File: config.mk
export PLATFORM = ihp-sg13g2
export DESIGN_NAME = poly_horner_op
export DESIGN_NICKNAME = d
export VERILOG_FILES = /design/src/rtl/poly_horner_op_pkg.sv /design/src/rtl/poly_horner_op_coef_rf.sv /design/src/rtl/poly_horner_op.sv
export SDC_FILE = /design/constraint.sdc
export NUM_CORES = 1
export LEC_CHECK = 0
export ABC_AREA = 1
export BUFFER_PORTS_ARGS = -buffer_cell sg13g2_buf_2
export CORE_MARGIN = 25
export CORE_UTILIZATION = 58
export DETAILED_ROUTE_END_ITERATION = 8
export PLACE_DENSITY = 0.81
export SYNTH_ARGS = -nofsm -noshare
export SYNTH_HDL_FRONTEND = slang
export SYNTH_SLANG_ARGS = --single-unit
export TNS_END_PERCENT = 30
File: constraint.sdc
create_clock -name ck -period 4.1 [get_ports ck]
set_clock_uncertainty 0.15 [all_clocks]
set_input_delay 1.23 -clock ck [delete_from_list [all_inputs] [get_ports ck]]
set_output_delay 1.23 -clock ck [all_outputs]
set_load 0.1 [all_outputs]
File: src/rtl/poly_horner_op_pkg.sv
// Shared types for the Horner polynomial evaluator.
package poly_horner_op_pkg;

  // Control FSM states
  typedef enum logic [1:0] {
    IDLE = 2'd0,
    MUL  = 2'd1,
    ADD  = 2'd2
  } state_t;

  // Operation select for the shared add/multiply unit
  typedef enum logic {
    OP_MUL = 1'b0,
    OP_ADD = 1'b1
  } op_sel_t;

endpackage

File: src/rtl/poly_horner_op_coef_rf.sv
// Coefficient register file: one synchronous write port, one asynchronous read port.
module poly_coef_rf #(
  parameter int unsigned WIDTH      = 16,
  parameter int unsigned MAX_DEGREE = 7
) (
  input  logic                                  ck,
  input  logic                                  rst,
  input  logic                                  we,
  input  logic [$clog2(MAX_DEGREE+1)-1:0]       wr_addr,
  input  logic [WIDTH-1:0]                      wr_data,
  input  logic [$clog2(MAX_DEGREE+1)-1:0]       rd_addr,
  output logic [WIDTH-1:0]                      rd_data
);

  localparam int unsigned DEG_W = $clog2(MAX_DEGREE + 1);
  localparam int unsigned DEPTH = MAX_DEGREE + 1;

  logic [WIDTH-1:0] mem [DEPTH];

  // Storage: cleared on reset; addresses beyond MAX_DEGREE match no entry and are dropped
  always_ff @(posedge ck or negedge rst) begin
    if (!rst) begin
      for (int unsigned i = 0; i < DEPTH; i++) mem[i] <= '0;
    end else if (we) begin
      for (int unsigned i = 0; i < DEPTH; i++)
        if (wr_addr == DEG_W'(i)) mem[i] <= wr_data;
    end
  end

  // Asynchronous read mux
  always_comb begin
    rd_data = '0;
    for (int unsigned i = 0; i < DEPTH; i++)
      if (rd_addr == DEG_W'(i)) rd_data = mem[i];
  end

endmodule

File: src/rtl/poly_horner_op.sv
// Horner-method polynomial evaluator on one shared add/multiply unit.
module poly_horner_op
  import poly_horner_op_pkg::*;
#(
  parameter int unsigned WIDTH      = 16,
  parameter int unsigned MAX_DEGREE = 7,
  parameter int unsigned DEG_W      = $clog2(MAX_DEGREE + 1)
) (
  input  logic             ck,
  input  logic             rst,
  input  logic             coef_we,
  input  logic [DEG_W-1:0] coef_addr,
  input  logic [WIDTH-1:0] coef_data,
  input  logic [WIDTH-1:0] x,
  input  logic [DEG_W-1:0] degree,
  input  logic             start,
  output logic             busy,
  output logic             done,
  output logic [WIDTH-1:0] result,
  output logic             ovf
);

  state_t           state, state_nxt;
  op_sel_t          op;
  logic [WIDTH-1:0] acc, x_reg;
  logic [DEG_W-1:0] idx, d_sel, rd_addr;
  logic [WIDTH-1:0] coef_rd;
  logic             accept, rf_we, deg_in_range;
  logic [2*WIDTH-1:0] prod;
  logic [WIDTH:0]   sum;
  logic [WIDTH-1:0] unit_res;
  logic             unit_ovf;

  poly_coef_rf #(
    .WIDTH      (WIDTH),
    .MAX_DEGREE (MAX_DEGREE)
  ) u_coef_rf (
    .ck      (ck),
    .rst     (rst),
    .we      (rf_we),
    .wr_addr (coef_addr),
    .wr_data (coef_data),
    .rd_addr (rd_addr),
    .rd_data (coef_rd)
  );

  // Clamp requested degree to MAX_DEGREE
  always_comb begin
    deg_in_range = 1'b0;
    for (int unsigned i = 0; i <= MAX_DEGREE; i++)
      if (degree == DEG_W'(i)) deg_in_range = 1'b1;
    d_sel = deg_in_range ? degree : DEG_W'(MAX_DEGREE);
  end

  // Control decode: accept/write gating, read address and unit op select
  always_comb begin
    accept  = (state == IDLE) && start;
    rf_we   = (state == IDLE) && coef_we && !start;
    rd_addr = (state == IDLE) ? d_sel : idx;
    op      = (state == MUL) ? OP_MUL : OP_ADD;
  end

  // Shared add/multiply unit with overflow/carry detect
  always_comb begin
    prod     = '0;
    sum      = '0;
    unit_res = '0;
    unit_ovf = 1'b0;
    case (op)
      OP_MUL: begin
        prod     = {{WIDTH{1'b0}}, acc} * {{WIDTH{1'b0}}, x_reg};
        unit_res = prod[WIDTH-1:0];
        unit_ovf = |prod[2*WIDTH-1:WIDTH];
      end
      default: begin
        sum      = {1'b0, acc} + {1'b0, coef_rd};
        unit_res = sum[WIDTH-1:0];
        unit_ovf = sum[WIDTH];
      end
    endcase
  end

  // State register
  always_ff @(posedge ck or negedge rst) begin
    if (!rst) state <= IDLE;
    else      state <= state_nxt;
  end

  // Next-state logic
  always_comb begin
    state_nxt = state;
    case (state)
      IDLE:    if (accept && (d_sel != '0)) state_nxt = MUL;
      MUL:     state_nxt = ADD;
      ADD:     state_nxt = (idx == '0) ? IDLE : MUL;
      default: state_nxt = IDLE;
    endcase
  end

  // Datapath and registered outputs; busy rises on the first MUL edge so it
  // spans the edge after acceptance up to done
  always_ff @(posedge ck or negedge rst) begin
    if (!rst) begin
      acc    <= '0;
      x_reg  <= '0;
      idx    <= '0;
      result <= '0;
      ovf    <= 1'b0;
      done   <= 1'b0;
      busy   <= 1'b0;
    end else begin
      done <= 1'b0;
      case (state)
        IDLE: begin
          if (accept) begin
            x_reg <= x;
            acc   <= coef_rd;
            idx   <= d_sel;
            ovf   <= 1'b0;
            if (d_sel == '0) begin
              result <= coef_rd;
              done   <= 1'b1;
            end
          end
        end
        MUL: begin
          acc  <= unit_res;
          ovf  <= ovf | unit_ovf;
          idx  <= idx - DEG_W'(1);
          busy <= 1'b1;
        end
        ADD: begin
          ovf <= ovf | unit_ovf;
          if (idx == '0) begin
            result <= unit_res;
            done   <= 1'b1;
            busy   <= 1'b0;
          end else begin
            acc <= unit_res;
          end
        end
        default: ;
      endcase
    end
  end

endmodule

==> run metrics, run 1 <==
termination of the worst setup path ovf$_DFFE_PN0P_; Yosys reg bits 184; Starting Density 59.3%; Inserted Clock Buffers 49; sequential share of the synthesized area 27.2%; post-synthesis compound-gate area fraction 15.2%; first-pass GRT wire length 114 mm; RSZ-0062 raised after global routing true; Worst Reg-to-Reg Cells 41; CTS max path bufs 3; die area 0.0834 mm^2; max capacitance violation total 0; fill count 2733; CP dominant cell by count nand2_2; Die X 289 um; final core occ between 60% and 70%; port buffer count 60; crit path DAT between 4 and 5 ns; Setup crit start x_reg[9]$_DFFE_PN0P_; WHS 0.137 ns; Multi-input gate area 0.0210 mm^2; CTS Sinks 184; violated checks max-fanout violations, negative setup slack; largest cells by area after synthesis dfrbpq_1 27%, nand2_1 13%, xor2_1 9.0%; Metal2 usage 28.2%; overall routed net length 74.6 mm; Clk Latency, worst-skew pair 0.38 ns; most common flop cell mapped by yosys dfrbpq_1; Reg area 0.00904 mm^2; mux contribution to synthesized area less than 1%; Routed Antenna Nets 0; Slew Viols, Final 0; CTS Hold Bufs 0; relative slew slack 82.9%; XOR/XNOR share of the synthesized area 17.7%; reg2reg setup slack -0.28 ns; Avg Cell Area, Syn 12.0 um^2; most used routing layer Metal2; area leader, netlist dfrbpq_1; critical path capture point type register; clock slew at reported path FFs 0.03 ns; Mapped Nets ~2800; Via density between 6 and 7; share of layout cells above drive strength 1 ~11%; HPWL Detailed roughly 56 mm; die height 289 um; Slew @ Worst Pin 0.429 ns; total number of vias roughly 20000; # Taps 0; critical path's slowest cell dfrbpq_1; largest net degree at the start of global routing 17; Remaining DRCs 0; GR Layer Usage Metal4 0.615%; R2R Path Start x_reg[9]$_DFFE_PN0P_; maximum fanout along the worst path 7; Routability Congestion 0.493; max-fanout violation count 1; number of distinct library cells after synthesis 35; status finished, violations left; total track usage a little over a tenth; initial antenna violation count 0; crit path kind register to register; Min-Delay Path Class register to register; pre-CTS WS -0.230 ns; maximum clock rate 228 MHz; DR pass1 iterations 5; PnR worst setup slack -0.283 ns; root buffer cell buf_8; Critical Path RT 4.20 ns; Syn Inst Count 2755; largest family of logic cells by synthesized area simple AND/OR/NAND/NOR gates; Final Cycle Share 107%; CTS tree done; Boundary Pins 61; H-tree Lvls 5; antenna diode count 0; register with the highest flop count u_coef_rf.mem; top-area cell type share of the netlist area 27.2%; simple-gate share of the synthesized area 28.9%; grt ovf 0; final setup vio count 2; Iteration-0 DRC Markers 1356; vias in the first global route 18170; minimum clock period after layout around 4.4 ns; CP peak stage delay 0.27 ns; Synth Warn # 1; Metal3 Use GR between 10% and 20%; area delta synth->final 14.9%; Final Hold Fails 0; Avg WL per Cell around 23 um; Largest register FFs around 130; synthesized area 0.0331 mm^2; Nets approximately 3300; worst reg2reg endpoint ovf$_DFFE_PN0P_; row cnt 62; Worst Setup Start Kind register; Core Region 0.0558 mm^2
cell families after synthesis:
logic type             Yosys count
AND/OR/NAND/NOR               1188
AO/OA/AOI/OAI                  521
buffers and inverters          443
XOR/XNOR                       404
flip-flops                     184
multiplexers                    15
timing repair:
action / in CTS / in global routing
gates resized for setup: 67 / 90
hold endpoints to repair: 0 / 0
pin swaps: 107 / 117
setup endpoints to repair: 1 / 12
setup buffers: 169 / 74
placed cells by master, fill, tap and decap left out, types with 93 or more instances in the layout:
cell,count
buf_2,93
nand2_2,101
xor2_1,205
nor2_1,165
a21oi_1,142
dfrbpq_1,168
nand3_1,128
o21ai_1,236
inv_1,289
nand2_1,571
buf_1,439
xnor2_1,199
worst max-delay path, delay by kind of cell (launching register included):
family,cells,cell delay [ns]
buffers and inverters,5,0.48
DFF,1,0.27
and+or+nand+nor,24,1.60
xor gates and xnor gates,11,1.67
AOI/OAI and AO/OA,1,0.07
cell usage after synthesis (all sizes together) (6+ instances only):
cell,instances
nor3,6
a22oi,86
inv,301
nor2b,58
nand4,7
xnor2,199
buf,142
a21o,27
nor2,185
nand3,128
xor2,205
dfrbpq,184
o21ai,236
nand2b,62
nand2,672
or2,6
mux2,15
and2,58
a21oi,167
cell type report:
type                            count  share of cell area (%)
Clock buffer                       49                    3.96
Clock inverter                      8                   0.115
Inverter                          301                    4.44
Multi-Input combinational cell   2128                    55.4
Sequential cell                   184                    23.8
Timing Repair Buffer              561                    12.3
per-stage QoR:
step	instance area, um^2	setup TNS [ns]	instances
after floorplan	33100	0	2755
after global placement	34100	-0.429	2942
after detailed placement	34100	-1.45	2942
after CTS	37100	-0.00494	3168
after global routing	38000	-1.32	3231
final	38000	-0.472	3231
worst min-delay path by stage:
stage | startpoint | to | slack (ns) | depth (start not counted)
global placement | u_coef_rf.mem[123]$_DFFE_PN0P_ | u_coef_rf.mem[123]$_DFFE_PN0P_ | 0.13 | 2
global route | result[3]$_DFFE_PN0P_ | result[3]$_DFFE_PN0P_ | 0.15 | 2
floorplan | u_coef_rf.mem[111]$_DFFE_PN0P_ | u_coef_rf.mem[111]$_DFFE_PN0P_ | 0.12 | 2
CTS | u_coef_rf.mem[119]$_DFFE_PN0P_ | u_coef_rf.mem[119]$_DFFE_PN0P_ | 0.14 | 2
detailed placement | u_coef_rf.mem[9]$_DFFE_PN0P_ | u_coef_rf.mem[9]$_DFFE_PN0P_ | 0.13 | 2
finish | result[3]$_DFFE_PN0P_ | result[3]$_DFFE_PN0P_ | 0.14 | 2
per-layer routing:
metal   wire [um]  share of wire [%]
Metal5         60              0.080
Metal4       6700                9.0
Metal3      30100                 40
Metal2      37800                 51
Power of run 1 is left out: the tool's default activity adds up to more than one toggle a clock period on the data nets, which glitch-free logic cannot reach.
==> run 2: changes to the inputs <==
- CORE_UTILIZATION: 58 -> 65
- PLACE_DENSITY: 0.81 -> 0.86
- clock period: 4.1 -> 4.2 ns (I/O delays scaled with it)
==> run 2 against run 1 <==
The flow still finishes with violations (max-fanout violations, negative setup slack); register-to-register slack gained 0.095 ns; sequential cell count is the same; cell count shrank 5.9%; sequential share of layout area grew 1.1 points; global-route usage grew 0.81 points; non-clock buffer count shrank 191; worst hold slack gained 0.0013 ns; via count shrank 2.7%; die area shrank 9.0%; worst setup slack gained 0.095 ns; maximum frequency shrank 0.11%; design area shrank 4.6%; critical path type unchanged.
==> run metrics, run 2 (synthesized netlist as in run 1, its figures left out) <==
# Taps 0; grt ovf 0; Routability Congestion 0.503; critical path capture point type register; pre-CTS WS -0.214 ns; DR pass1 iterations 5; die height 276 um; CTS max path bufs 3; crit path kind register to register; final core occ 72.3%; Final Hold Fails 0; Iteration-0 DRC Markers 1648; final setup vio count 1; initial antenna violation count 0; critical path's slowest cell dfrbpq_2; Remaining DRCs 0; Slew Viols, Final 0; minimum clock period after layout around 4.4 ns; antenna diode count 0; Worst Reg-to-Reg Cells 39; crit path DAT 4.49 ns; Critical Path RT 4.30 ns; Largest register FFs around 130; Routed Metal4 length 7.22 mm; first-pass GRT wire length 111 mm; Starting Density 65.9%; largest net degree at the start of global routing 17; maximum fanout along the worst path 6; max-fanout violation count 1; CP dominant cell by count nand2_2; H-tree Lvls 5; HPWL Detailed 55.2 mm; Avg WL per Cell 24.0 um; overall routed net length approximately 73 mm; Inserted Clock Buffers 49; Boundary Pins 61; CTS tree done; PnR worst setup slack -0.188 ns; wl on Metal2 about 36 mm; relative slew slack 80.2%; Slew @ Worst Pin 0.496 ns; Final Cycle Share 104%; Via density approximately 6.4; Clk Latency, worst-skew pair 0.37 ns; Worst Setup Start Kind register; maximum clock rate about 230 MHz; share of layout cells above drive strength 1 10.2%; total track usage 11.8%; max capacitance violation total 0; die area ~0.076 mm^2; Nets 3076; vias in the first global route around 18000; CP peak stage delay approximately 0.22 ns; Die X 276 um; status finished, violations left; hold path depth 2; violated checks max-fanout violations, negative setup slack; RSZ-0062 raised after global routing true; Min-Delay Path Class register to register; root buffer cell buf_8; row cnt 59; register with the highest flop count u_coef_rf.mem; CTS Hold Bufs 0; most frequent cells in the layout 589 x nand2_1, 290 x inv_1, 271 x buf_1; WHS 0.138 ns; total number of vias a little under 20000; CTS Sinks 184; most common cell after layout, fill and taps aside nand2_1; area delta synth->final 9.65%; Routed Antenna Nets 0; clock slew at reported path FFs 0.03 ns; port buffer count 60; Core Region 0.0502 mm^2; routed wl Metal3 slightly below 30 mm
==> run 2: cell types whose count changed in the layout (fill, tap and decap cells not counted), moves of 7 or more <==
cell	change
nor2_1	+7
nor2_2	-7
buf_1	-168
buf_2	-13
nand2_2	-18
a21oi_1	+7
a21oi_2	-7
nand2_1	+18
==> run 2: routing by layer <==
layer / vias up / track usage, % / part of all wire [%]
Metal4: 13 / 0.579 / 9.9
Metal3: 1136 / 17.5 / 40
Metal1: 9426 / - / -
Metal5: - / 0 / 0.088
Metal2: 8738 / 30.4 / 50
==> run 2: timing repair <==
item / in CTS / in global routing
setup buffers: 31 / 69
resized for setup: 17 / 74
endpoints found under the setup margin: 1 / 11
pin swaps: 15 / 71
==> run 2: worst max-delay path: cells and delay by family, from the launching register on <==
kind,cells,cell delay (ns)
compound gates,1,0.13
xor+xnor,11,1.87
buf+inv,8,0.60
flops,1,0.22
simple gates,19,1.29
==> run 2: through the flow <==
step	instance area (um^2)	setup TNS, ns	instances
finish	36300	-0.188	3040
global route	36300	-0.494	3040
CTS	35400	0	2971
detailed placement	33600	-1.40	2883
global placement	33600	-0.0783	2883
floorplan	33100	0	2755
==> run 2: path summary, 6_finish.rpt <==
path / start / slack [ns] / endpoint
min reg2reg: u_coef_rf.mem[118]$_DFFE_PN0P_ / 0.14 / u_coef_rf.mem[118]$_DFFE_PN0P_
max in group asynchronous: rst / 1.89 / result[14]$_DFFE_PN0P_
min: u_coef_rf.mem[118]$_DFFE_PN0P_ / 0.14 / u_coef_rf.mem[118]$_DFFE_PN0P_
max reg2reg: acc[2]$_DFFE_PN0P_ / -0.19 / ovf$_DFFE_PN0P_
max: acc[2]$_DFFE_PN0P_ / -0.19 / ovf$_DFFE_PN0P_
min in group asynchronous: rst / 0.98 / u_coef_rf.mem[92]$_DFFE_PN0P_
==> run 2: layout make-up <==
cell class                      count  area, um^2
Multi-Input combinational cell   2128       20900
Fill cell                        2338       13900
Clock buffer                       49        1500
Clock inverter                      8        43.5
Timing Repair Buffer              370        3100
Sequential cell                   184        9040
Inverter                          301        1680
Power of run 2 is left out for the same reason.
==> run 3: changes to the inputs <==
- BUFFER_PORTS_ARGS: -buffer_cell sg13g2_buf_2 -> unset
- CORE_UTILIZATION: 65 -> 40
- DONT_BUFFER_PORTS: unset -> 1
- PLACE_DENSITY: 0.86 -> 0.57
==> run 3 against run 2 <==
The run still ends with max-fanout violations, negative setup slack unresolved; via count down 7.0%; sequential cell count did not move; worst setup slack better by 0.16 ns; clock-buffer cell count unchanged; worst hold slack better by 0.00094 ns; cell count fell by 0.69%; die area increased by 50%; register-to-register slack improved by 0.16 ns; maximum frequency rose by 3.8%; non-clock buffer count shrank 21; critical endpoint unchanged.
==> run metrics, run 3 (synthesized netlist as in run 1, its figures left out) <==
grt ovf 0; wl on Metal2 38.7 mm; crit path kind register to register; final core occ between 40% and 50%; port buffer count 0; antenna diode count 0; Iteration-0 DRC Markers 895; CP peak stage delay about 0.21 ns; die area 0.114 mm^2; Nets 3055; final instance area 0.0368 mm^2; Remaining DRCs 0; CTS max path bufs 3; Worst Setup Start Kind register; total track usage under 10%; CTS Sinks 184; Setup TNS -0.0276 ns; violated checks max-fanout violations, negative setup slack; CP dominant cell by count nand2_2; worst reg2reg endpoint ovf$_DFFE_PN0P_; Largest register FFs 128; vias in the first global route 17728; Routed Antenna Nets 0; root buffer cell buf_16; relative slew slack 77.5%; Core Region between 0.08 and 0.09 mm^2; Slew @ Worst Pin between 0.5 and 0.6 ns; critical path's slowest cell dfrbpq_2; share of layout cells above drive strength 1 under 10%; Hold Crit Start u_coef_rf.mem[107]$_DFFE_PN0P_; Slew Viols, Final 0; max capacitance violation total 0; HPWL Detailed 58.2 mm; DR pass1 iterations 5; area delta synth->final 11.2%; # Taps 0; critical path capture point type register; RSZ-0062 raised after global routing true; Critical Path RT 4.22 ns; Final Hold Fails 0; Post-DP Area 0.0332 mm^2; Routed Metal4 length about 2.5 mm; overall routed net length approximately 74 mm; PnR worst setup slack -0.0276 ns; largest net degree at the start of global routing 185; minimum clock period after layout 4.23 ns; Die X roughly 340 um; Inserted Clock Buffers 49; die height 338 um; WHS Endpoint u_coef_rf.mem[107]$_DFFE_PN0P_; H-tree Lvls 5; status finished, violations left; hold path depth 2; maximum clock rate 237 MHz; reg2reg setup slack -0.03 ns; final setup vio count 1; Routability Congestion 0.488; most common cell after layout, fill and taps aside nand2_1; total number of vias about 18000; maximum fanout along the worst path 5; register with the highest flop count u_coef_rf.mem; Avg WL per Cell approximately 24 um; Final Cycle Share 101%; R2R Path Start x_reg[6]$_DFFE_PN0P_; Worst Reg-to-Reg Cells 39; max-fanout violation count 1; Min-Delay Path Class register to register; crit path DAT 4.24 ns; Starting Density 40.7%; routed wl Metal3 around 32 mm; clock slew at reported path FFs 0.02 ns; CTS tree done; initial antenna violation count 0; most frequent cells in the layout 590 x nand2_1, 294 x buf_1, 291 x inv_1; Via density 5.95; Boundary Pins just over 60; Clk Latency, worst-skew pair slightly below 0.3 ns; row cnt 75; first-pass GRT wire length 114 mm
## run 3: changes by cell type in the layout (fill, tap and decap cells not counted), sizes merged
cell and delta:
buf -21
## run 3: what timing repair did
action                                  CTS  global route
hold buffers                              0             0
gates resized for setup                  40            55
pin swaps                                38            93
setup buffers                            88            56
endpoints found under the setup margin    1            11
## run 3: worst max-delay path: cells and delay by family, from the launching register on
family          cells  cell delay, ns
flops               1            0.21
compound gates      3            0.39
simple gates       23            1.69
xor+xnor            9            1.29
buf+inv             4            0.35
## run 3: worst max-delay path by stage
stage          slack [ns]                 start             endpoint  depth (start not counted)
2_1_floorplan        0.06             degree[2]  acc[15]$_DFFE_PN0P_                         32
3_3_place_gp        -0.04    acc[8]$_DFFE_PN0P_      ovf$_DFFE_PN0P_                         32
3_5_place_dp        -0.17    acc[8]$_DFFE_PN0P_      ovf$_DFFE_PN0P_                         38
4_1_cts            0.0004    acc[3]$_DFFE_PN0P_      ovf$_DFFE_PN0P_                         35
5_1_grt             -0.38  x_reg[6]$_DFFE_PN0P_      ovf$_DFFE_PN0P_                         39
6_report            -0.03  x_reg[6]$_DFFE_PN0P_      ovf$_DFFE_PN0P_                         39
## run 3: cell type report
class	instances	area, um^2
clock buffers	49	2220
inverters	301	1680
repair buffers	349	2890
fillers	5190	44600
flip-flops and latches	184	9040
clock inverters	8	43.5
multi-input cells	2128	20900
## run 3: stage by stage
step                      std cells  setup WS [ns]  hold slack [ns]
after floorplan                2755         0.0567            0.118
after global placement         2828        -0.0377            0.128
after detailed placement       2828         -0.168            0.132
after CTS                      2973       0.000445            0.139
after global routing           3019         -0.385            0.148
final                          3019        -0.0276            0.139
## run 3: layer usage
layer   vias up  part of all wire [%]  GRT usage, %
Metal5        -                     0             0
Metal4        0                   3.4         0.344
Metal3      350                    44          13.5
Metal2     8236                    53          20.1
Metal1     9377                     -             -
Power of run 3 is left out for the same reason.
